`config.mk`:
```
export PLATFORM = asap7
export DESIGN_NAME = free_reg_list
export DESIGN_NICKNAME = d
export VERILOG_FILES = /design/src/rtl/free_reg_list_pkg.sv /design/src/rtl/free_list_fifo.sv /design/src/rtl/free_reg_list.sv
export SDC_FILE = /design/constraint.sdc
export NUM_CORES = 1
export LEC_CHECK = 0
export BUFFER_PORTS_ARGS = -buffer_cell BUFx2_ASAP7_75t_R
export CAP_MARGIN = 20
export CORE_ASPECT_RATIO = 1.1
export CORE_UTILIZATION = 48
export CORNER = TC
export CTS_BUF_LIST = BUFx16f_ASAP7_75t_R
export CTS_CLUSTER_DIAMETER = 50
export DETAILED_ROUTE_END_ITERATION = 7
export PLACE_DENSITY = 0.75
export SLEW_MARGIN = 20
export SYNTH_ARGS = -nofsm -noshare
export SYNTH_HDL_FRONTEND = slang
export SYNTH_SLANG_ARGS = --single-unit
export TNS_END_PERCENT = 50
```
`constraint.sdc`:
```
# times in ps, capacitances in fF
create_clock -name clk -period 740 [get_ports clk]
set_input_delay 37 -clock clk [delete_from_list [all_inputs] [get_ports clk]]
set_output_delay 37 -clock clk [all_outputs]
set_load 1 [all_outputs]
```
`src/rtl/free_reg_list_pkg.sv`:
```
// Shared defaults for the rename-stage register free lists and the pointer/address types
// that checkpoint logic uses to capture and restore free-list read pointers.
package free_reg_list_pkg;

  localparam int unsigned NUM_D_REG_DEF = 32;
  localparam int unsigned NUM_L_D_DEF   = 16;
  localparam int unsigned NUM_S_REG_DEF = 16;
  localparam int unsigned NUM_L_S_DEF   = 8;

  localparam int unsigned D_CAP_DEF = NUM_D_REG_DEF - NUM_L_D_DEF;
  localparam int unsigned S_CAP_DEF = NUM_S_REG_DEF - NUM_L_S_DEF;

  // Pointer width: index bits plus one lap bit.
  function automatic int unsigned ptr_w(input int unsigned cap);
    return $clog2(cap) + 1;
  endfunction

  typedef logic [$clog2(NUM_D_REG_DEF)-1:0] d_addr_t;
  typedef logic [$clog2(NUM_S_REG_DEF)-1:0] s_addr_t;
  typedef logic [ptr_w(D_CAP_DEF)-1:0]      d_ptr_t;
  typedef logic [ptr_w(S_CAP_DEF)-1:0]      s_ptr_t;

endpackage

```
`src/rtl/free_list_fifo.sv`:
```
// Circular free list for one register class; head is the allocation side, tail the
// commit-side release. Pointers carry a lap bit so full and empty are distinguishable.
module free_list_fifo
  import free_reg_list_pkg::*;
#(
  parameter int unsigned CAP    = 16,
  parameter int unsigned ADDR_W = 5,
  parameter int unsigned BASE   = 16
) (
  input  logic                   clk,
  input  logic                   n_rst,
  input  logic                   alloc_i,
  input  logic                   ret_i,
  input  logic [ADDR_W-1:0]      ret_addr_i,
  input  logic                   restore_i,
  input  logic [ptr_w(CAP)-1:0]  restore_head_i,
  output logic [ADDR_W-1:0]      head_addr_o,
  output logic                   empty_o,
  output logic [ptr_w(CAP)-1:0]  head_o
);

  localparam int unsigned PW = ptr_w(CAP);
  localparam int unsigned IW = PW - 1;

  logic [PW-1:0]     head_q, head_d;
  logic [PW-1:0]     tail_q, tail_d;
  logic [PW-1:0]     count;
  logic              full;
  logic              ret_ok;
  logic [ADDR_W-1:0] entries_q [CAP];

  assign count       = tail_q - head_q;
  assign empty_o     = (count == '0);
  assign full        = (count == PW'(CAP));
  assign ret_ok      = ret_i && !full;
  assign head_addr_o = entries_q[head_q[IW-1:0]];
  assign head_o      = head_q;

  // Restore overrides alloc; entries skipped by the restore are still intact in storage.
  always_comb begin
    head_d = head_q;
    if (restore_i) begin
      head_d = restore_head_i;
    end else if (alloc_i && !empty_o) begin
      head_d = head_q + PW'(1);
    end
  end

  always_comb begin
    tail_d = tail_q;
    if (ret_ok) begin
      tail_d = tail_q + PW'(1);
    end
  end

  always_ff @(posedge clk or negedge n_rst) begin
    if (!n_rst) begin
      head_q <= '0;
      tail_q <= PW'(CAP);
      for (int unsigned i = 0; i < CAP; i++) begin
        entries_q[i] <= ADDR_W'(BASE + i);
      end
    end else begin
      head_q <= head_d;
      tail_q <= tail_d;
      if (ret_ok) begin
        entries_q[tail_q[IW-1:0]] <= ret_addr_i;
      end
    end
  end

  // A release into a full list means the reorder buffer returned a register twice.
  no_return_when_full_a : assert property (@(posedge clk) disable iff (!n_rst) !(ret_i && full));

endmodule

```
`src/rtl/free_reg_list.sv`:
```
// Physical register free lists for the rename stage: one for data registers, one for
// status registers, each an independent circular queue with checkpointable read pointer.
module free_reg_list
  import free_reg_list_pkg::*;
#(
  parameter int unsigned NUM_D_REG = NUM_D_REG_DEF,
  parameter int unsigned NUM_L_D   = NUM_L_D_DEF,
  parameter int unsigned NUM_S_REG = NUM_S_REG_DEF,
  parameter int unsigned NUM_L_S   = NUM_L_S_DEF
) (
  input  logic                                 clk,
  input  logic                                 n_rst,
  input  logic                                 alloc_r,
  input  logic                                 alloc_s,
  output logic [$clog2(NUM_D_REG)-1:0]         rw_addr,
  output logic [$clog2(NUM_S_REG)-1:0]         rs_addr,
  output logic                                 r_empty,
  output logic                                 s_empty,
  input  logic                                 return_r,
  input  logic [$clog2(NUM_D_REG)-1:0]         r_addr,
  input  logic                                 return_s,
  input  logic [$clog2(NUM_S_REG)-1:0]         s_addr,
  output logic [$clog2(NUM_D_REG-NUM_L_D):0]   r_head,
  output logic [$clog2(NUM_S_REG-NUM_L_S):0]   s_head,
  input  logic                                 restore,
  input  logic [$clog2(NUM_D_REG-NUM_L_D):0]   restore_r_head,
  input  logic [$clog2(NUM_S_REG-NUM_L_S):0]   restore_s_head
);

  localparam int unsigned D_CAP = NUM_D_REG - NUM_L_D;
  localparam int unsigned S_CAP = NUM_S_REG - NUM_L_S;

  free_list_fifo #(
    .CAP    (D_CAP),
    .ADDR_W ($clog2(NUM_D_REG)),
    .BASE   (NUM_L_D)
  ) u_data_list (
    .clk            (clk),
    .n_rst          (n_rst),
    .alloc_i        (alloc_r),
    .ret_i          (return_r),
    .ret_addr_i     (r_addr),
    .restore_i      (restore),
    .restore_head_i (restore_r_head),
    .head_addr_o    (rw_addr),
    .empty_o        (r_empty),
    .head_o         (r_head)
  );

  free_list_fifo #(
    .CAP    (S_CAP),
    .ADDR_W ($clog2(NUM_S_REG)),
    .BASE   (NUM_L_S)
  ) u_status_list (
    .clk            (clk),
    .n_rst          (n_rst),
    .alloc_i        (alloc_s),
    .ret_i          (return_s),
    .ret_addr_i     (s_addr),
    .restore_i      (restore),
    .restore_head_i (restore_s_head),
    .head_addr_o    (rs_addr),
    .empty_o        (s_empty),
    .head_o         (s_head)
  );

endmodule

```
`asap7_excerpts/config.mk`:
```
# From asap7/config.mk (excerpt)
# The design's config.mk overrides what is set with ?=.
export DONT_USE_CELLS          = *x1p*_ASAP7* *xp*_ASAP7*
export DONT_USE_CELLS          += SDF* ICG*
export IO_PLACER_H             ?= M4
export IO_PLACER_V             ?= M5
export MIN_ROUTING_LAYER       ?= M2
export MIN_CLK_ROUTING_LAYER   ?= M4
export MAX_ROUTING_LAYER       ?= M7
```
`asap7_excerpts/tech.lef`:
```
# From asap7/lef/asap7_tech_1x_201209.lef (excerpt)
LAYER M1
  TYPE ROUTING ;
  DIRECTION VERTICAL ;
  PITCH 0.036 ;
  WIDTH 0.018 ;
END M1
LAYER M2
  TYPE ROUTING ;
  DIRECTION HORIZONTAL ;
  WIDTH 0.018 ;
  PITCH 0.045 0.036 ;
END M2
LAYER M3
  TYPE ROUTING ;
  DIRECTION VERTICAL ;
  PITCH 0.036 ;
  WIDTH 0.018 ;
END M3
LAYER M4
  TYPE ROUTING ;
  DIRECTION HORIZONTAL ;
  PITCH 0.048 ;
  WIDTH 0.024 ;
END M4
LAYER M5
  TYPE ROUTING ;
  DIRECTION VERTICAL ;
  PITCH 0.048 ;
  WIDTH 0.024 ;
END M5
LAYER M6
  TYPE ROUTING ;
  DIRECTION HORIZONTAL ;
  PITCH 0.064 ;
  WIDTH 0.032 ;
END M6
LAYER M7
  TYPE ROUTING ;
  DIRECTION VERTICAL ;
  PITCH 0.064 ;
  WIDTH 0.032 ;
  TYPE ROUTING ;
  DIRECTION VERTICAL ;
END M7
# From asap7/lef/asap7sc7p5t_28_R_1x_220121a.lef (excerpt)
SITE asap7sc7p5t
  CLASS CORE ;
  SIZE 0.054 BY 0.270 ;
END asap7sc7p5t
```
`asap7_excerpts/setRC.tcl`:
```
# From asap7/setRC.tcl (excerpt)
# Resistance in kohm and capacitance in fF, per um of wire. Final timing uses extracted values instead.
set_layer_rc -layer M2 -resistance 4.62311E-02 -capacitance 1.84542E-01
set_layer_rc -layer M3 -resistance 3.63251E-02 -capacitance 1.53955E-01
set_layer_rc -layer M4 -resistance 2.03083E-02 -capacitance 1.89434E-01
set_layer_rc -layer M5 -resistance 1.93005E-02 -capacitance 1.71593E-01
set_layer_rc -layer M6 -resistance 1.18619E-02 -capacitance 1.76146E-01
set_layer_rc -layer M7 -resistance 1.25311E-02 -capacitance 1.47030E-01
set_wire_rc -signal -resistance 3.23151E-02 -capacitance 1.73323E-01
set_wire_rc -clock -resistance 5.13971E-02 -capacitance 1.44549E-01
```
`asap7_excerpts/cells.lib`:
```
/* Excerpt of the cell library that the flow read, with its values unchanged. Cells: for some kinds
   of gate, the type with the most total area after synthesis of run 1. Some cells of the worst
   setup path after layout of run 1 are included. Delay tables are given for some arcs of that path.
   Of an arc's conditions, only those that set its delay on the path are kept. The other tables are
   samples, cut to their first index points. Units and nominal conditions, the same in each file,
   are given once. Everything else is left out. */
/* asap7/lib/NLDM/asap7sc7p5t_AO_RVT_TT_nldm_211120.lib.gz */
library (asap7sc7p5t_AO_RVT_TT_nldm_211120) {
  delay_model : table_lookup;
  capacitive_load_unit (1,ff);
  leakage_power_unit : "1pW";
  time_unit : "1ps";
  voltage_unit : "1V";
  nom_temperature : 25;
  nom_voltage : 0.7;
  operating_conditions (PVT_0P7V_25C) {
    process : 1;
    temperature : 25;
    voltage : 0.7;
  }
  lu_table_template (delay_template_7x7_x1) {
    variable_1 : input_net_transition;
    variable_2 : total_output_net_capacitance;
  }
  cell (AO21x1_ASAP7_75t_R) {
    area : 0.08748;
    leakage_power () {
      value : 121.333;
    }
    pin (Y) {
      direction : output;
      function : "(A1 * A2) + (B)";
      timing () {
        related_pin : "B";
        timing_sense : positive_unate;
        timing_type : combinational;
        when : "(!A1 * A2)";
        cell_fall (delay_template_7x7_x1) {
          index_1 ("5, 10, 20, 40, 80, 160, 320");
          index_2 ("0.72, 1.44, 2.88, 5.76, 11.52, 23.04, 46.08");
          values ( \
            "20.81, 23.8612, 29.1279, 38.7999, 57.5879, 94.9455, 169.559", \
            "22.0584, 25.1099, 30.3734, 40.0511, 58.8442, 96.2096, 170.819", \
            "24.6174, 27.6486, 32.9208, 42.6057, 61.4042, 98.7667, 173.379", \
            "28.9417, 32.0751, 37.433, 47.1668, 65.987, 103.329, 177.942", \
            "35.149, 38.4277, 43.9538, 53.8348, 72.8262, 110.203, 184.794", \
            "44.1108, 47.6239, 53.3742, 63.4855, 82.4563, 120.003, 194.66", \
            "57.3373, 61.3034, 67.5283, 77.9373, 96.9572, 134.506, 209.271" \
          );
        }
      }
    }
    pin (A1) {
      direction : input;
      capacitance : 0.556025;
      rise_capacitance : 0.556025;
      fall_capacitance : 0.547479;
    }
    pin (A2) {
      direction : input;
      capacitance : 0.57002;
      rise_capacitance : 0.57002;
      fall_capacitance : 0.56961;
    }
    pin (B) {
      direction : input;
      capacitance : 0.570737;
      rise_capacitance : 0.56451;
      fall_capacitance : 0.570737;
    }
  }
}
/* asap7/lib/NLDM/asap7sc7p5t_OA_RVT_TT_nldm_211120.lib.gz */
library (asap7sc7p5t_OA_RVT_TT_nldm_211120) {
  lu_table_template (delay_template_7x7_x1) {
    variable_1 : input_net_transition;
    variable_2 : total_output_net_capacitance;
  }
  cell (OA211x2_ASAP7_75t_R) {
    area : 0.11664;
    leakage_power () {
      value : 158.446;
    }
    pin (Y) {
      direction : output;
      function : "(A1 * B * C) + (A2 * B * C)";
      timing () {
        related_pin : "C";
        timing_sense : positive_unate;
        timing_type : combinational;
        when : "(A1 * A2 * B)";
        cell_fall (delay_template_7x7_x1) {
          index_1 ("5, 10, 20, 40, 80, 160, 320");
          index_2 ("1.44, 2.88, 5.76, 11.52, 23.04, 46.08, 92.16");
          values ( \
            "37.0058, 41.0607, 47.5157, 58.1901, 77.7215, 115.512, 190.652", \
            "38.6479, 42.7264, 49.1665, 59.8445, 79.4002, 117.215, 192.336", \
            "42.104, 46.1781, 52.5883, 63.3702, 82.926, 120.724, 195.861", \
            "49.774, 53.8421, 60.2916, 71.0875, 90.6308, 128.458, 203.58", \
            "64.0913, 68.2256, 74.6866, 85.4773, 104.973, 142.811, 217.838", \
            "86.499, 91.0953, 98.195, 109.334, 129.061, 166.855, 241.953", \
            "118.42, 123.889, 131.769, 143.737, 163.894, 201.632, 276.585" \
          );
        }
      }
    }
    pin (A1) {
      direction : input;
      capacitance : 0.488092;
      rise_capacitance : 0.483123;
      fall_capacitance : 0.488092;
    }
    pin (A2) {
      direction : input;
      capacitance : 0.516908;
      rise_capacitance : 0.516651;
      fall_capacitance : 0.516908;
    }
    pin (B) {
      direction : input;
      capacitance : 0.393812;
      rise_capacitance : 0.393812;
      fall_capacitance : 0.387549;
    }
    pin (C) {
      direction : input;
      capacitance : 0.404454;
      rise_capacitance : 0.404454;
      fall_capacitance : 0.395856;
    }
  }
}
/* asap7/lib/NLDM/asap7sc7p5t_SEQ_RVT_TT_nldm_220123.lib */
library (asap7sc7p5t_SEQ_RVT_TT_nldm_220123) {
  power_lut_template (passive_power_template_7x1) {
    variable_1 : input_transition_time;
  }
  cell (DFFASRHQNx1_ASAP7_75t_R) {
    area : 0.37908;
    leakage_power () {
      value : 288.555;
    }
    pin (QN) {
      direction : output;
      function : "IQN";
    }
    pin (CLK) {
      direction : input;
      capacitance : 0.462899;
      rise_capacitance : 0.462899;
      fall_capacitance : 0.461096;
      internal_power () {
        when : "(!D * !RESETN * !SETN * !QN)";
        rise_power (passive_power_template_7x1) {
          index_1 ("5, 10, 20");
          values ( \
            "0.267014, 0.264108, 0.259228" \
          );
        }
      }
    }
    pin (D) {
      direction : input;
      capacitance : 0.561679;
      rise_capacitance : 0.561679;
      fall_capacitance : 0.558755;
    }
    pin (RESETN) {
      direction : input;
      capacitance : 0.73979;
      rise_capacitance : 0.73979;
      fall_capacitance : 0.737324;
    }
    pin (SETN) {
      direction : input;
      capacitance : 1.07945;
      rise_capacitance : 1.07724;
      fall_capacitance : 1.07945;
    }
    ff (IQN,IQNN) {
      clear : "!SETN";
      clocked_on : "CLK";
      next_state : "!D";
      preset : "!RESETN";
    }
  }
}
/* asap7/lib/NLDM/asap7sc7p5t_SIMPLE_RVT_TT_nldm_211120.lib.gz */
library (asap7sc7p5t_SIMPLE_RVT_TT_nldm_211120) {
  cell (NAND2x1_ASAP7_75t_R) {
    area : 0.08748;
    leakage_power () {
      value : 91.2355;
    }
    pin (Y) {
      direction : output;
      function : "(!A) + (!B)";
    }
    pin (A) {
      direction : input;
      capacitance : 0.990183;
      rise_capacitance : 0.990183;
      fall_capacitance : 0.953971;
    }
    pin (B) {
      direction : input;
      capacitance : 0.990331;
      rise_capacitance : 0.988843;
      fall_capacitance : 0.990331;
    }
  }
}
```
# Word-level counts from Yosys, hierarchy flattened
# Cells that the tools add are included.
dict set report classes {
  addsub 6
  magnitude_cmp 6
  eq_ne 2
  mux 16
  bitwise_logic 4
  n_reduce_logical 14
}
# operator n
set op_table {}
lappend op_table {{$bwmux 80} 1}
lappend op_table {{$bwmux 32} 1}
lappend op_table {{$mux 5} 5}
lappend op_table {{$bmux 5 s4} 1}
lappend op_table {{$demux 5 s4} 1}
lappend op_table {{$mux 4} 5}
lappend op_table {{$bmux 4 s3} 1}
lappend op_table {{$demux 4 s3} 1}
lappend op_table {{$add 5x1->5 const B} 2}
lappend op_table {{$ge 5x5->1 const B} 2}
lappend op_table {{$not 4->5} 2}
lappend op_table {{$add 4x1->4 const B} 2}
lappend op_table {{$ge 4x4->1 const B} 2}
lappend op_table {{$not 3->4} 2}
lappend op_table {{$logic_and 1x1->1} 6}
lappend op_table {{$eq 5x5->1 const B} 1}
lappend op_table {{$logic_not 5->1} 1}
lappend op_table {{$lt 5x1->1 const B} 1}
lappend op_table {{$sub 5x5->5} 1}
lappend op_table {{$eq 4x4->1 const B} 1}
lappend op_table {{$logic_not 1->1} 4}
lappend op_table {{$logic_not 4->1} 1}
lappend op_table {{$lt 4x1->1 const B} 1}
lappend op_table {{$reduce_bool 2->1} 2}
lappend op_table {{$sub 4x4->4} 1}
dict set report totals {
  register_bits 130
  input_bits 25
  output_inout_bits 20
  elab_cells 76
}

# Depth between registers and ports, before layout
# Gate-level depths: netlist of run 1.
dict set report depth {
  word_depth 6
  mapped_depth 8
  ltp_nobuf 6
}

# Modules after synthesis
# From an unflattened synthesis of run 1, not the netlist that was laid out.
dict set report hier_totals {
  cells_unflattened 848
  hier_area_um2 113.549
}
# module instances cells_per_inst area_per_inst_um2 seq_area_each_um2
set modules_own_cells {}
lappend modules_own_cells {{free_list_fifo (u_data_list)} 1 595 78.120 34.117}
lappend modules_own_cells {{free_list_fifo (u_status_list)} 1 253 35.429 15.163}

# Worst setup path after synthesis of run 1
# No wires, ideal clock.
dict set report synth_timing {
  path_type {register to register}
  startpoint {reg u_status_list.head_q[2] (netlist: u_status_list.head_o[2])}
  endpoint {reg u_status_list.entries_q[4] (netlist bit)}
  arrival_ps 270.9
  required_time_ps 711.6
  slack_ps 440.7
  path_stages_with_launch 8
  path_buffers 2
  synth_period_minus_slack_ps 299.3
  path_cell_list {DFFASRHQNx1 -> BUFx2 -> XOR2x2 -> OR4x1 -> BUFx3 -> AND5x1 -> NAND2x1 -> OAI21x1}
}
dict set report synth_via {
  elab_chain_cells 4
}
# element line
set synth_rtl {}
lappend synth_rtl {{start: declaration} free_list_fifo.sv:25} ;# logic [PW-1:0] head_q, head_d;
lappend synth_rtl {{start signal: assignment} free_list_fifo.sv:58} ;# head_q <= '0;
lappend synth_rtl {{start signal: assignment} free_list_fifo.sv:64} ;# head_q <= head_d;
lappend synth_rtl {{$sub 4x4->4} free_list_fifo.sv:32} ;# assign count = tail_q - head_q;
lappend synth_rtl {{$eq 4x4->1} free_list_fifo.sv:34} ;# assign full = (count == PW'(CAP));
lappend synth_rtl {{$logic_not 1->1} free_list_fifo.sv:35} ;# assign ret_ok = ret_i && !full;
lappend synth_rtl {{$logic_and 1x1->1} free_list_fifo.sv:35}
lappend synth_rtl {{end signal: indexed assignment} free_list_fifo.sv:61} ;# entries_q[i] <= ADDR_W'(BASE + i);
lappend synth_rtl {{end signal: indexed assignment} free_list_fifo.sv:67} ;# entries_q[tail_q[IW-1:0]] <= ret_addr_i;
lappend synth_rtl {{end: declaration} free_list_fifo.sv:30} ;# logic [ADDR_W-1:0] entries_q [CAP];
# No other way between the ends.
# A chain may end at the register's enable or synchronous reset.

# Final worst setup path of run 1
dict set report layout_timing {
  startpoint {reg u_data_list.head_q[0] (netlist: u_data_list.head_o[0])}
  endpoint {out rw_addr[4]}
}
dict set report layout_via {
  elab_chain_cells 4
}
# element line
set layout_rtl {}
lappend layout_rtl {{start: declaration} free_list_fifo.sv:25}
lappend layout_rtl {{start signal: assignment} free_list_fifo.sv:58}
lappend layout_rtl {{start signal: assignment} free_list_fifo.sv:64}
lappend layout_rtl {{$not 4->5 (not written as such)} free_list_fifo.sv:36} ;# assign head_addr_o = entries_q[head_q[IW-1:0]];
lappend layout_rtl {{$bmux 5 s4} free_list_fifo.sv:36}
lappend layout_rtl {{$mux 5 (not written as such) (2 in a row)} free_list_fifo.sv:36}
lappend layout_rtl {{end: declaration} free_reg_list.sv:15} ;# output logic [$clog2(NUM_D_REG)-1:0] rw_addr,
# No other way between the ends. The select of a mux whose other input is x is not followed.

# The excerpt's cells in the synthesized netlist of run 1
# lib_cell n total_area_um2
set synth_cells_by_type {}
lappend synth_cells_by_type {DFFASRHQNx1 130 49.280}
lappend synth_cells_by_type {AO21x1 82 7.173}
lappend synth_cells_by_type {NAND2x1 68 5.949}
lappend synth_cells_by_type {OA211x2 49 5.715}
lappend synth_cells_by_type {{types not in the excerpt (29)} 496 42.953}
lappend synth_cells_by_type {{all cells} 825 111.070}

# Worst setup path after layout of run 1, arc by arc
# Extracted parasitics: loads include the wires, and delays are computed at the effective capacitance, not at the whole load.
dict set report layout_path_start {
  path_type {register to output}
  launch_clk_at_ps 58.6
}
# lib_cell arc edges input_wire_delay_ps input_transition_ps load_cap_fF arc_delay_ps
set layout_arcs {}
lappend layout_arcs {DFFASRHQNx1 CLK->QN rise->rise 0.0 10.2 19.75 135.8}
lappend layout_arcs {BUFx3 A->Y rise->rise 3.9 192.0 50.51 94.6}
lappend layout_arcs {NAND2x1 A->Y rise->fall 34.0 198.6 0.54 17.6}
lappend layout_arcs {OA211x2 C->Y fall->fall 0.0 26.1 0.87 42.8}
lappend layout_arcs {OR3x1 C->Y fall->fall 0.1 17.2 1.09 32.4}
lappend layout_arcs {AND3x1 B->Y fall->fall 0.1 17.1 0.84 19.2}
lappend layout_arcs {AO21x1 B->Y fall->fall 0.1 11.4 1.40 25.2}
lappend layout_arcs {BUFx2 A->Y fall->fall 0.3 16.1 1.10 21.7}
dict set report layout_path_end {
  arrival_ps 486.4
  required_time_ps 703.0
  slack_ps 216.6
}

==> run summary, run 1 <==
The run finished with clean final reports. The static leakage came out at 82.8 nW. Along the worst path, the maximum fanout reaches 58.

The path class of the tightest hold or removal check is primary input to asynchronous set/reset pin. The placement-stage cell area is 119 µm². The number of I/O port buffers is 44. STA classifies the critical path endpoint as an output port. TritonCTS built the clock tree.

The die boundary width came out at 16.5 µm. Max-cap violations in this run came to 0. The number of synthesized register bits is 130. The ratio of final minimum period to clock period is 70.7%. The area of the mapped netlist came out at 111 µm². The clock drives 130 sinks. Headroom to the max-slew limit came out at 30.4%. The number of H-tree levels came out at 4. The area of the die is 296 µm². The routed via count came out at 8027. The worst voltage drop across the vdd grid came out at 2470 µV.

The floorplan row count is 58. The detailed-routing wirelength on M2 is 819 µm. After synthesis, the largest area contributor takes up 44.4% of total cell area.

The power density of the placed cells is 8880 mW/mm². The number of buffers added by the clock tree synthesis step came out at 17. In the synthesized netlist the dominant register cell turns out to be DFFASRHQNx1_ASAP7_75t_R. For this run, the number of Yosys warnings is 1. The storage element area is 49.3 µm². The total M4 wirelength after detailed routing came out at 229 µm.

The number of primary I/O pins came out at 45. The maximum clock frequency came out at 1.91 GHz. The share of synthesized registers carrying an async set or reset is 100%. The largest net degree at the start of global routing is 83. The slew at the pin closest to its max-slew limit came out at 223 ps. The clock reaches the later pin of the worst-skew pair after 59 ps.

Setup repair after global routing left no endpoint under its margin. The first global-routing pass estimated 3690 µm of wire. The number of endpoints with negative hold slack in the final report came out at 0. The via-per-instance ratio is 7.40. The routability-driven placement congestion ratio came out at 0.573. The net count of the finished layout is 984.

In the final layout, the share of cells above drive strength 1 is 25.6%. The worst-case setup margin in the final layout came out at 217 ps. The total power came out at 0.00111 W. The count of mapped cells out of synthesis came out at 825. After detailed routing, the M3 layer carries 1240 µm of wire. The final critical delay including setup and external delays is 523 ps. The endpoint required time on the critical path is 703 ps.

Counting the fill cells in the layout gives 1208. The area of combinational cells with multiple inputs is 51.3 µm². The post-detailed-routing wire length is 2360 µm. The total global routing track utilization came out at 9.89%. Once the clock tree was built, the setup fixing pass inserted 0 buffers. The number of different library cells in the post-synthesis netlist came out at 33.

The root cell of the clock tree is BUFx16f_ASAP7_75t_R. The worst setup path is of the flop to output port kind. Setup violations remaining at the end of the flow were counted as 0. The final routed DRC violation total is 0.

The antenna diode instance count came out at 0. The worst hold slack across all endpoints came out at 3.97 ps. The share of synthesized area occupied by flip-flops and latches came out at 44.4%. The setup slack after placement came out at 288 ps. The layout-stage area growth over the synthesis result is 12.8%. Summed over all failing endpoints, the final setup total negative slack is 0 ps. The clock-pin slew reported for the worst setup and hold paths after clock tree synthesis came out at 11 ps. The biggest area contributor in the post-synthesis netlist is DFFASRHQNx1_ASAP7_75t_R. The maximum count of clock buffers along a single path came out at 2. The number of global-route vias before repair came out at 7114. The worst clock skew came out at 4.90 ps. The number of pins exceeding their max-slew limit in the final report came to 0.

The critical path startpoint category is a flop. The total global routing overflow is 0. The die boundary height came out at 18.0 µm. After the first detailed-routing iteration, the DRC count stood at 246. By area the synthesized netlist is led by DFFASRHQNx1_ASAP7_75t_R 44%, AO21x1_ASAP7_75t_R 6.5%, NAND2x1_ASAP7_75t_R 5.4%. For this configuration, the core starts out at a cell density of 49.0%. Before antenna repair, the detailed router went through 4 iterations.

The wire length per cell after detailed routing is 2.18 µm. In this run the standard cell core region covers 227 µm². The cell area after layout came out at 125 µm². The half-perimeter wire length after detailed placement is 1600 µm. The synthesized area per cell is 0.135 µm². The data arrival at the endpoint of the critical path is 486 ps. The count of nets left with antenna violations after detail routing came out at 0.
-- area by class of cell --
| type | instances | area share (%) |
|---|---|---|
| well taps | 116 | 2.70 |
| clock inverters | 12 | 0.582 |
| clock buffers | 17 | 4.35 |
| repair buffers | 55 | 3.46 |
| inverters | 116 | 4.07 |
| flip-flops and latches | 130 | 39.3 |
| tie cells | 130 | 4.54 |
| multi-input cells | 509 | 40.9 |
-- Yosys cell counts (all sizes together) (10+ instances only) --
library cell	number
AND2	16
AND3	25
AND4	55
AO21	99
BUF	69
DFFASRHQN	130
INV	116
NAND2	68
NOR2	22
OA21	53
OA211	49
OAI21	10
OR3	31
OR4	35
XNOR2	14
-- registers in the layout, indices dropped and copies added (netlist names) --
name and cells:
u_data_list.tail_q 5, u_status_list.head_o 4, u_status_list.entries_q 32, u_data_list.head_o 5
u_data_list.entries_q 80, u_status_list.tail_q 4
-- layout by cell type, fill, tap and decap left out, types with 2 or more instances in the layout --
cell / count
AO21x1_ASAP7_75t_R: 82
BUFx6f_ASAP7_75t_R: 3
AO21x2_ASAP7_75t_R: 17
OR2x2_ASAP7_75t_R: 6
AND2x2_ASAP7_75t_R: 16
OR3x1_ASAP7_75t_R: 31
AOI221x1_ASAP7_75t_R: 2
AND3x1_ASAP7_75t_R: 24
AND4x1_ASAP7_75t_R: 55
INVx2_ASAP7_75t_R: 7
XOR2x2_ASAP7_75t_R: 7
AO31x2_ASAP7_75t_R: 2
XNOR2x1_ASAP7_75t_R: 2
INVx3_ASAP7_75t_R: 3
AND5x1_ASAP7_75t_R: 6
BUFx16f_ASAP7_75t_R: 17
OA21x2_ASAP7_75t_R: 53
OR5x1_ASAP7_75t_R: 3
TIEHIx1_ASAP7_75t_R: 130
OAI21x1_ASAP7_75t_R: 10
XNOR2x2_ASAP7_75t_R: 12
DFFASRHQNx1_ASAP7_75t_R: 130
NAND2x1_ASAP7_75t_R: 68
AO22x1_ASAP7_75t_R: 2
BUFx3_ASAP7_75t_R: 5
OR4x1_ASAP7_75t_R: 35
OA211x2_ASAP7_75t_R: 49
INVx1_ASAP7_75t_R: 117
BUFx2_ASAP7_75t_R: 46
NOR2x1_ASAP7_75t_R: 22
-- worst max-delay path, stage by stage (launching register included) --
cell and delay, ps:
DFFASRHQNx1_ASAP7_75t_R 136, BUFx3_ASAP7_75t_R 95, NAND2x1_ASAP7_75t_R 18, OA211x2_ASAP7_75t_R 43, OR3x1_ASAP7_75t_R 32, AND3x1_ASAP7_75t_R 19
AO21x1_ASAP7_75t_R 25, BUFx2_ASAP7_75t_R 22
-- where the power goes --
| part | internal (W) | total [W] | switching [W] |
|---|---|---|---|
| sequential | 0.000347 | 0.000427 | 0.0000802 |
| combinational | 0.000223 | 0.000432 | 0.000209 |
| clock | 0.000160 | 0.000253 | 0.0000927 |
| total | 0.000730 | 0.00111 | 0.000382 |
-- worst paths after layout --
check                      slack (ps)  depth (start not counted)                         end                       start
setup / recovery                  217                          7                  rw_addr[4]       u_data_list.head_o[0]
hold / removal                      4                          2     u_status_list.head_o[0]                       n_rst
setup reg to reg                  282                          4   u_data_list.entries_q[63]       u_data_list.tail_q[2]
hold reg to reg                    57                          1  u_status_list.entries_q[6]  u_status_list.entries_q[6]
max in group asynchronous         549                          3   u_data_list.entries_q[59]                       n_rst
min in group clk                    6                          3       u_data_list.head_o[3]           restore_r_head[3]
-- through the flow --
stage / instances / utilization [%]
floorplan: 954 / -
global placement: 1051 / 52.3
detailed placement: 1053 / 52.4
CTS: 1085 / 55.3
global route: 1085 / 55.3
finish: 1085 / 55.3
-- per-layer routing --
layer / GRT usage [%] / part of all wire [%] / up-vias
M7: 0 / 0 / -
M6: 0 / 0 / 0
M5: 3.08 / 3.1 / 0
M4: 2.01 / 9.7 / 62
M3: 20.8 / 52 / 543
M2: 22.5 / 35 / 4444
M1: - / - / 2978
-- kinds of logic (layout without fill, tap and decap cells) --
kind of cell    after synthesis  after routing  share of synthesized area, %
xor+xnor                     21             21                          3.06
flops                       130            130                          44.4
buf+inv                     185            200                          9.41
other cells                   1            130                        0.0394
compound gates              220            220                          20.5
simple gates                268            268                          22.6
-- timing repair --
item	CTS	global route
hold buffers	3	0
gates resized for setup	0	0
endpoints found under the hold margin	3	0
No activity file was read; power rests on OpenSTA's default activity.
==> run 2: changes to the inputs <==
--- a/config.mk
+++ b/config.mk
@@ -5,6 +5,7 @@
 export SDC_FILE = /design/constraint.sdc
 export NUM_CORES = 1
 export LEC_CHECK = 0
+export ABC_AREA = 1
 export BUFFER_PORTS_ARGS = -buffer_cell BUFx2_ASAP7_75t_R
 export CAP_MARGIN = 20
 export CORE_ASPECT_RATIO = 1.1
==> constraint.sdc (replaced) <==
# times in ps, capacitances in fF
create_clock -name clk -period 525 [get_ports clk]
set_input_delay 26.25 -clock clk [delete_from_list [all_inputs] [get_ports clk]]
set_output_delay 26.25 -clock clk [all_outputs]
set_load 1 [all_outputs]
==> run summary, run 2 <==
The via-per-instance ratio came out at 7.09. The number of endpoints with negative hold slack in the final report was 0. After synthesis, the most frequently instantiated cells are 149 x INVx1_ASAP7_75t_R, 130 x DFFASRHQNx1_ASAP7_75t_R, 116 x OAI21x1_ASAP7_75t_R. After synthesis, the cell types taking the most area are DFFASRHQNx1_ASAP7_75t_R 36%, OAI21x1_ASAP7_75t_R 9.8%, NAND3x1_ASAP7_75t_R 8.1%. The count of mapped cells out of synthesis came out at 990.

Averaged over all synthesized cells, the footprint is 0.140 µm². On the critical path, the stage with the largest delay is an instance of DFFASRHQNx1_ASAP7_75t_R. The core outline area came out at 283 µm².

The worst path in the final design needs a cycle of 458 ps, including I/O delays and setup. The cell sitting at the root of the clock tree is a BUFx16f_ASAP7_75t_R. The number of different library cells in the post-synthesis netlist came out at 37. Routability-driven placement finished with a final weighted congestion of 0.562. The tool flagged a number of max-cap violations equal to 0. In this design, the largest share of critical-path delay is due to buffers and inverters. The depth of the worst register-to-register path is 9.

The largest net degree at the start of global routing came out at 68. Input and output buffers added on the ports amount to 44. The initial cell density of the core came out at 48.9%. The slew at the pin closest to its max-slew limit came out at 246 ps. The TritonCTS clock tree is done.

The HPWL after detailed placement is 1910 µm. The number of H-tree levels came out at 4. The top cell type by area accounts for 35.5% of the synthesized area. The synthesized netlist occupies a cell area of 139 µm². The worst voltage drop across the vdd grid is 5280 µV. After detailed routing, the total wire length is 2680 µm. The yosys synthesis warning count came out at 1. The leading cell type in the layout, fill and taps excluded is INVx1_ASAP7_75t_R. The largest single stage delay on the critical path is 93 ps. The number of primary I/O pins came out at 45.

In the layout the commonest cells are 152 x INVx1_ASAP7_75t_R, 130 x DFFASRHQNx1_ASAP7_75t_R, 130 x TIEHIx1_ASAP7_75t_R, 116 x OAI21x1_ASAP7_75t_R, 109 x NAND2x1_ASAP7_75t_R. The insertion delay to the later sink of the worst-skew pair is 62 ps. The critical path in this run is classified as flop to flop.

The ratio of final minimum period to clock period is 87.2%. The aggregate negative setup slack is 0 ps. The placed instance count is 1226. The number of buffers and inverters on the critical path is 2.

The total number of clock tree sinks came out at 130. The largest register by flop count is u_data_list.entries_q. Setup repair after global routing left no endpoint under its margin. The number of fill cells in the layout came out at 1471. The routed layout has 8934 vias. The final routed DRC violation total came out at 0. The cell area after layout is 151 µm².

The maximum clock frequency came out at 2.18 GHz. The classification of the worst-slack hold path is primary input to asynchronous set/reset pin. The floorplan row count is 65. The most used flip-flop cell after synthesis is DFFASRHQNx1_ASAP7_75t_R. The first-pass detailed-route iteration total came out at 6. From synthesis to final layout, the design area changed by 9.23%. The maximum count of clock buffers along a single path came out at 2. In this run the static leakage power is 93.0 nW. The clock-pin slew reported for the worst setup and hold paths after clock tree synthesis came out at 13 ps. The critical path startpoint category is a flop. The flow ran to the end, and the final reports show no timing, DRC or antenna violations. The non-filler instance count after layout is 1260. In this run the tightest slew margin relative to its limit is 23.1%. Power spread over the standard cell area amounts to 11900 mW/mm². The share of synthesized area occupied by flip-flops and latches is 35.5%. The number of global-route vias before repair is 8133. The count of nets left with antenna violations after detail routing is 0.

The die boundary width is 18.2 µm. The die covers 361 µm². For the worst setup path, the data required time is 560 ps. The number of buffers added by the clock tree synthesis step is 17. The number of endpoints failing setup at the final stage is 0. The first global-routing pass estimated 4300 µm of wire. The largest registers in the layout are u_data_list.entries_q (80), u_status_list.entries_q (32). The net total in the final layout is 1142. The register with the most flip-flops in the layout has 80 of them. The total global routing track utilization is 9.42%. Of the cells placed in the final design, the portion with a size suffix greater than 1 is 19.9%. The largest fanout on the critical path is 58. The most numerous cell type found on the critical path is OAI21x1_ASAP7_75t_R. The share of synthesized registers carrying an async set or reset is 100%. The critical path depth came out at 9. The worst hold slack across all endpoints came out at 1.13 ps. Global routing finished with a remaining overflow of 0. The wire length per cell after detailed routing came out at 2.13 µm. The number of synthesized register bits is 130. For the worst setup path, the data arrival time is 493 ps. The worst clock skew came out at 8.70 ps. After the first detailed-routing iteration, the DRC count stood at 200.

The number of buffers inserted to repair setup after CTS is 0. The number of pins exceeding their max-slew limit in the final report is 0. The placement-stage cell area came out at 145 µm². The number of antenna diodes in the final layout is 0. Walking the worst path, the cells encountered are INVx2 -> NOR2x1 -> AOI21x1 -> OAI21x1 -> XOR2x2 -> OAI21x1 -> BUFx6f -> OAI21x1 -> NAND2x2. The endpoint kind of the worst setup timing path is a flop.

INVx1_ASAP7_75t_R is the most common cell in the netlist. The floorplan step set the die height to 19.8 µm. The biggest area contributor in the post-synthesis netlist is DFFASRHQNx1_ASAP7_75t_R.
[run 2: cell count changes in the layout (fill, tap and decap cells not counted), moves of 17 or more]
cell	delta
NAND3x2_ASAP7_75t_R	+24
OA211x2_ASAP7_75t_R	-48
OR4x1_ASAP7_75t_R	-35
NAND2x1_ASAP7_75t_R	+41
INVx1_ASAP7_75t_R	+35
NAND3x1_ASAP7_75t_R	+70
NAND2x2_ASAP7_75t_R	+27
NOR2x1_ASAP7_75t_R	+25
AO21x2_ASAP7_75t_R	-17
AO21x1_ASAP7_75t_R	-24
AND4x1_ASAP7_75t_R	-55
OR3x1_ASAP7_75t_R	-29
AOI21x1_ASAP7_75t_R	+20
OAI21x1_ASAP7_75t_R	+106
[run 2: path summary, 6_finish.rpt]
kind	from	to	slack, ps
min in group clk	s_addr[1]	u_status_list.entries_q[29]	4
max in group asynchronous	n_rst	u_status_list.entries_q[0]	337
worst min register to register	u_data_list.entries_q[14]	u_data_list.entries_q[14]	66
worst max-delay path	u_data_list.head_o[1]	u_data_list.entries_q[30]	67
worst max register to register	u_data_list.head_o[1]	u_data_list.entries_q[30]	67
worst min-delay path	n_rst	u_data_list.entries_q[48]	1
[run 2: what timing repair did]
| action | CTS | global route |
|---|---|---|
| hold buffers | 2 | 0 |
| hold endpoints to repair | 9 | 0 |
| resized for setup | 0 | 0 |
[run 2: cell families (layout without fill, tap and decap cells)]
logic type | after synthesis | after routing | synth area share (%)
flops | 130 | 130 | 35.5
xor+xnor | 15 | 15 | 1.77
compound gates | 269 | 269 | 22.0
other cells | 1 | 130 | 0.0315
simple gates | 338 | 338 | 29.9
buf+inv | 237 | 248 | 10.8
[run 2: layout make-up]
type / count / area (µm²) / area share [%]
clock buffers: 17 / 5.45 / 3.60
clock inverters: 15 / 0.948 / 0.626
inverters: 158 / 7.12 / 4.70
multi-input cells: 622 / 74.4 / 49.1
flip-flops and latches: 130 / 49.3 / 32.5
well taps: 130 / 3.79 / 2.50
tie cells: 130 / 5.69 / 3.75
repair buffers: 58 / 4.78 / 3.16
[run 2: stage by stage]
stage	worst slack (ps)	power [W]	util [%]
floorplan	200	0.00136	-
global placement	96.2	0.00143	51.1
detailed placement	88.9	0.00144	51.1
CTS	69.8	0.00181	53.4
global route	55.2	0.00187	53.4
finish	67.0	0.00181	53.4
[run 2: power by group]
part | internal [W] | total (W) | leakage (nW) | switching [W]
Clock | 0.000228 | 0.000366 | 9.59 | 0.000137
Combinational | 0.000341 | 0.000884 | 61.4 | 0.000543
Sequential | 0.000463 | 0.000557 | 22.0 | 0.0000934
Total | 0.00103 | 0.00181 | 93.0 | 0.000774
[run 2: per-layer routing]
layer  track usage [%]  up-vias  wire [µm]
M5                1.82        0         37
M3                20.1      481       1450
M6                   0        0          0
M2                22.0     5125        950
M1                   -     3298          -
M7                   0        -          0
M4                1.74       30        245
==> run 3: changes to the inputs <==
--- a/config.mk
+++ b/config.mk
@@ -11,9 +11,9 @@
 export CORE_ASPECT_RATIO = 1.1
 export CORE_UTILIZATION = 48
 export CORNER = TC
-export CTS_BUF_LIST = BUFx16f_ASAP7_75t_R
 export CTS_CLUSTER_DIAMETER = 50
 export DETAILED_ROUTE_END_ITERATION = 7
+export HOLD_SLACK_MARGIN = 10.0
 export PLACE_DENSITY = 0.75
 export SLEW_MARGIN = 20
 export SYNTH_ARGS = -nofsm -noshare
==> run summary, run 3 (same netlist as run 2, synthesis figures left out) <==
The flow ran to the end, and the final reports show no timing, DRC or antenna violations. The clock tree synthesis step divided the H-tree into 4 levels. The depth of the worst register-to-register path came out at 9.

The antenna diode instance count came out at 0. The insertion delay to the later sink of the worst-skew pair came out at 86 ps. The wire length of the first global-routing pass is 4430 µm. The area of the die is 361 µm². Leaving out fill and tap cells, the most frequent cells in the layout are 149 x INVx1_ASAP7_75t_R, 130 x DFFASRHQNx1_ASAP7_75t_R, 130 x TIEHIx1_ASAP7_75t_R, 116 x OAI21x1_ASAP7_75t_R, 109 x NAND2x1_ASAP7_75t_R. Setup repair after global routing left no endpoint under its margin. Measured against its own limit, the worst slew margin works out to 28.7%. STA puts the critical path data required time at 499 ps.

The largest register by flop count is u_data_list.entries_q. The internal power summed over all cells is 0.00100 W. The worst clock skew came out at 6.93 ps. The iteration-0 DRC count of the detailed router came out at 185. TritonCTS built the clock tree. The register with the most flip-flops in the layout has 80 of them.

The slew at the pin closest to its max-slew limit is 228 ps. Clock-pin slew was measured on the worst setup and hold paths at 16 ps. The net total in the final layout came out at 1188. For this run, design rule violations remaining after detail routing come to 0. In this run, the clock network consumes 17.5% of the power. For this design, the sink count on the clock tree is 130.

Data arrives at the worst endpoint at 467 ps. The core outline area came out at 283 µm². The post-CTS resize count came out at 0. The static leakage is 94.3 nW. The count of nets left with antenna violations after detail routing came out at 0.

The die boundary width is 18.2 µm. The routability-driven placement congestion ratio came out at 0.562. The maximum clock frequency came out at 2.03 GHz. In this run, CTS created clock tree buffers numbering 17. Entering global routing, the biggest net connects 59 pins.

In this run the critical register-to-register path is launched from u_data_list.head_o[1]. For this configuration, the core starts out at a cell density of 48.9%. The number of primary I/O pins came out at 45. In this run the worst path has a maximum fanout of 26. Of the cells placed in the final design, the portion with a size suffix greater than 1 is 23.3%. The ratio of final minimum period to clock period is 94.0%. The combinational fraction of design power is 51.0%. The largest registers in the layout are u_data_list.entries_q (80), u_status_list.entries_q (32). The worst hold path cell count is 6. The aggregate negative setup slack is 0 ps. The root cell of the clock tree is BUFx4_ASAP7_75t_R. The worst hold path begins at restore_s_head[0].

The number of endpoints with negative hold slack in the final report was 0. STA classifies the critical path endpoint as an output port. The share of total power in sequential cells came out at 31.4%.

The total global routing track utilization came out at 9.72%. The first-pass detailed-route iteration total is 4. Net switching is 43.2% of the power. The number of buffers inserted to repair setup after CTS is 0. The die boundary height came out at 19.8 µm. The total global routing overflow came out at 0. The capture point of the worst reg-to-reg path is u_data_list.entries_q[35]. Compared with the post-synthesis result, the final layout area differs by 10.8%. Leaving out fill and tap cells, the most frequent cell in the layout is INVx1_ASAP7_75t_R. The worst hold path terminates at u_status_list.head_o[0]. After detailed routing, the number of vias per cell comes to 7.07.

The number of I/O port buffers came out at 44. The worst setup path is of the flop to output port kind. The max-cap violation count is 0.

In this run the worst hold path is classified as primary input to flop. For this block, the routed nets add up to 2780 µm of wire. The worst-case register-to-register setup slack came out at 50 ps. The number of global-route vias before repair came to 8353. The HPWL after detailed placement is 1910 µm. The power density of the placed cells is 11500 mW/mm². The floorplan row count is 65.

The worst voltage drop across the vdd grid is 5230 µV. Summing over every cut layer, the via total after detailed routing is 9231. For the finished layout, the period the worst path requires is 494 ps.

The worst setup path is launched from a flop. The net switching power of the design is 0.000762 W. The longest clock path from root to sink contains 2 buffers.

The wire length per cell after detailed routing is 2.13 µm. The number of endpoints failing setup at the final stage came out at 0. The worst hold slack across all endpoints is 12.8 ps.

The number of pins exceeding their max-slew limit in the final report came out at 0.
==> run 3: cell types whose count changed in the layout (fill, tap and decap cells not counted), sizes merged <==
cell,change
BUF,+55
INV,-9
==> run 3: power groups by stage <==
stage	Sequential (W)	Combinational, W	Clock, W
floorplan	0.000522	0.000842	0
global placement	0.000559	0.000875	0
detailed placement	0.000561	0.000883	0
CTS	0.000555	0.000902	0.000311
global route	0.000562	0.000947	0.000321
finish	0.000555	0.000901	0.000309
==> run 3: what timing repair did <==
item                                   in CTS  in global routing
endpoints found under the hold margin      77                  0
setup endpoints to repair                   0                  0
hold buffers                               48                  0
==> run 3: worst max path at each step <==
stage / from / cells past startpoint / to / slack, ps
2_1_floorplan: u_data_list.head_o[0] / 12 / u_data_list.entries_q[40] / 200
6_report: u_data_list.head_o[0] / 7 / rw_addr[3] / 31
4_1_cts: u_data_list.head_o[0] / 7 / rw_addr[3] / 46
3_5_place_dp: u_data_list.head_o[1] / 9 / u_data_list.tail_q[2] / 89
3_3_place_gp: u_data_list.head_o[1] / 9 / u_data_list.tail_q[2] / 96
5_1_grt: u_data_list.head_o[0] / 7 / rw_addr[3] / 26
==> run 3: layer usage <==
| metal | vias up | routed length (µm) | GRT usage (%) |
|---|---|---|---|
| M2 | 5286 | 972 | 22.5 |
| M5 | 0 | 40 | 1.78 |
| M1 | 3393 | - | - |
| M3 | 517 | 1500 | 21.0 |
| M6 | 0 | 0 | 0 |
| M7 | - | 0 | 0 |
| M4 | 35 | 272 | 1.82 |
==> run 3: final cells by class <==
cell class / instances / area [µm²]
Clock buffer: 26 / 4.78
Clock inverter: 6 / 0.467
Fill cell: 1455 / 130
Inverter: 158 / 7.12
Multi-Input combinational cell: 622 / 74.4
Sequential cell: 130 / 49.3
Tap cell: 130 / 3.79
Tie cell: 130 / 5.69
Timing Repair Buffer: 104 / 8.14
==> run 3: metrics by stage <==
step                      power, W  utilization, %  cells  setup slack, ps  cell area, µm²
after floorplan            0.00136               -   1119              200             144
final                      0.00177            54.2   1306             31.3             154
after CTS                  0.00177            54.2   1306             45.7             154
after global routing       0.00183            54.2   1306             25.6             154
after global placement     0.00143            51.1   1226             96.2             145
after detailed placement   0.00144            51.1   1226             88.9             145
==> run 3: critical path: stages (launching register included) <==
cell	delay (ps)
DFFASRHQNx1_ASAP7_75t_R	65
INVx2_ASAP7_75t_R	49
NOR2x1_ASAP7_75t_R	112
AOI22x1_ASAP7_75t_R	43
AO21x1_ASAP7_75t_R	26
AO21x1_ASAP7_75t_R	28
OAI21x1_ASAP7_75t_R	16
BUFx2_ASAP7_75t_R	22
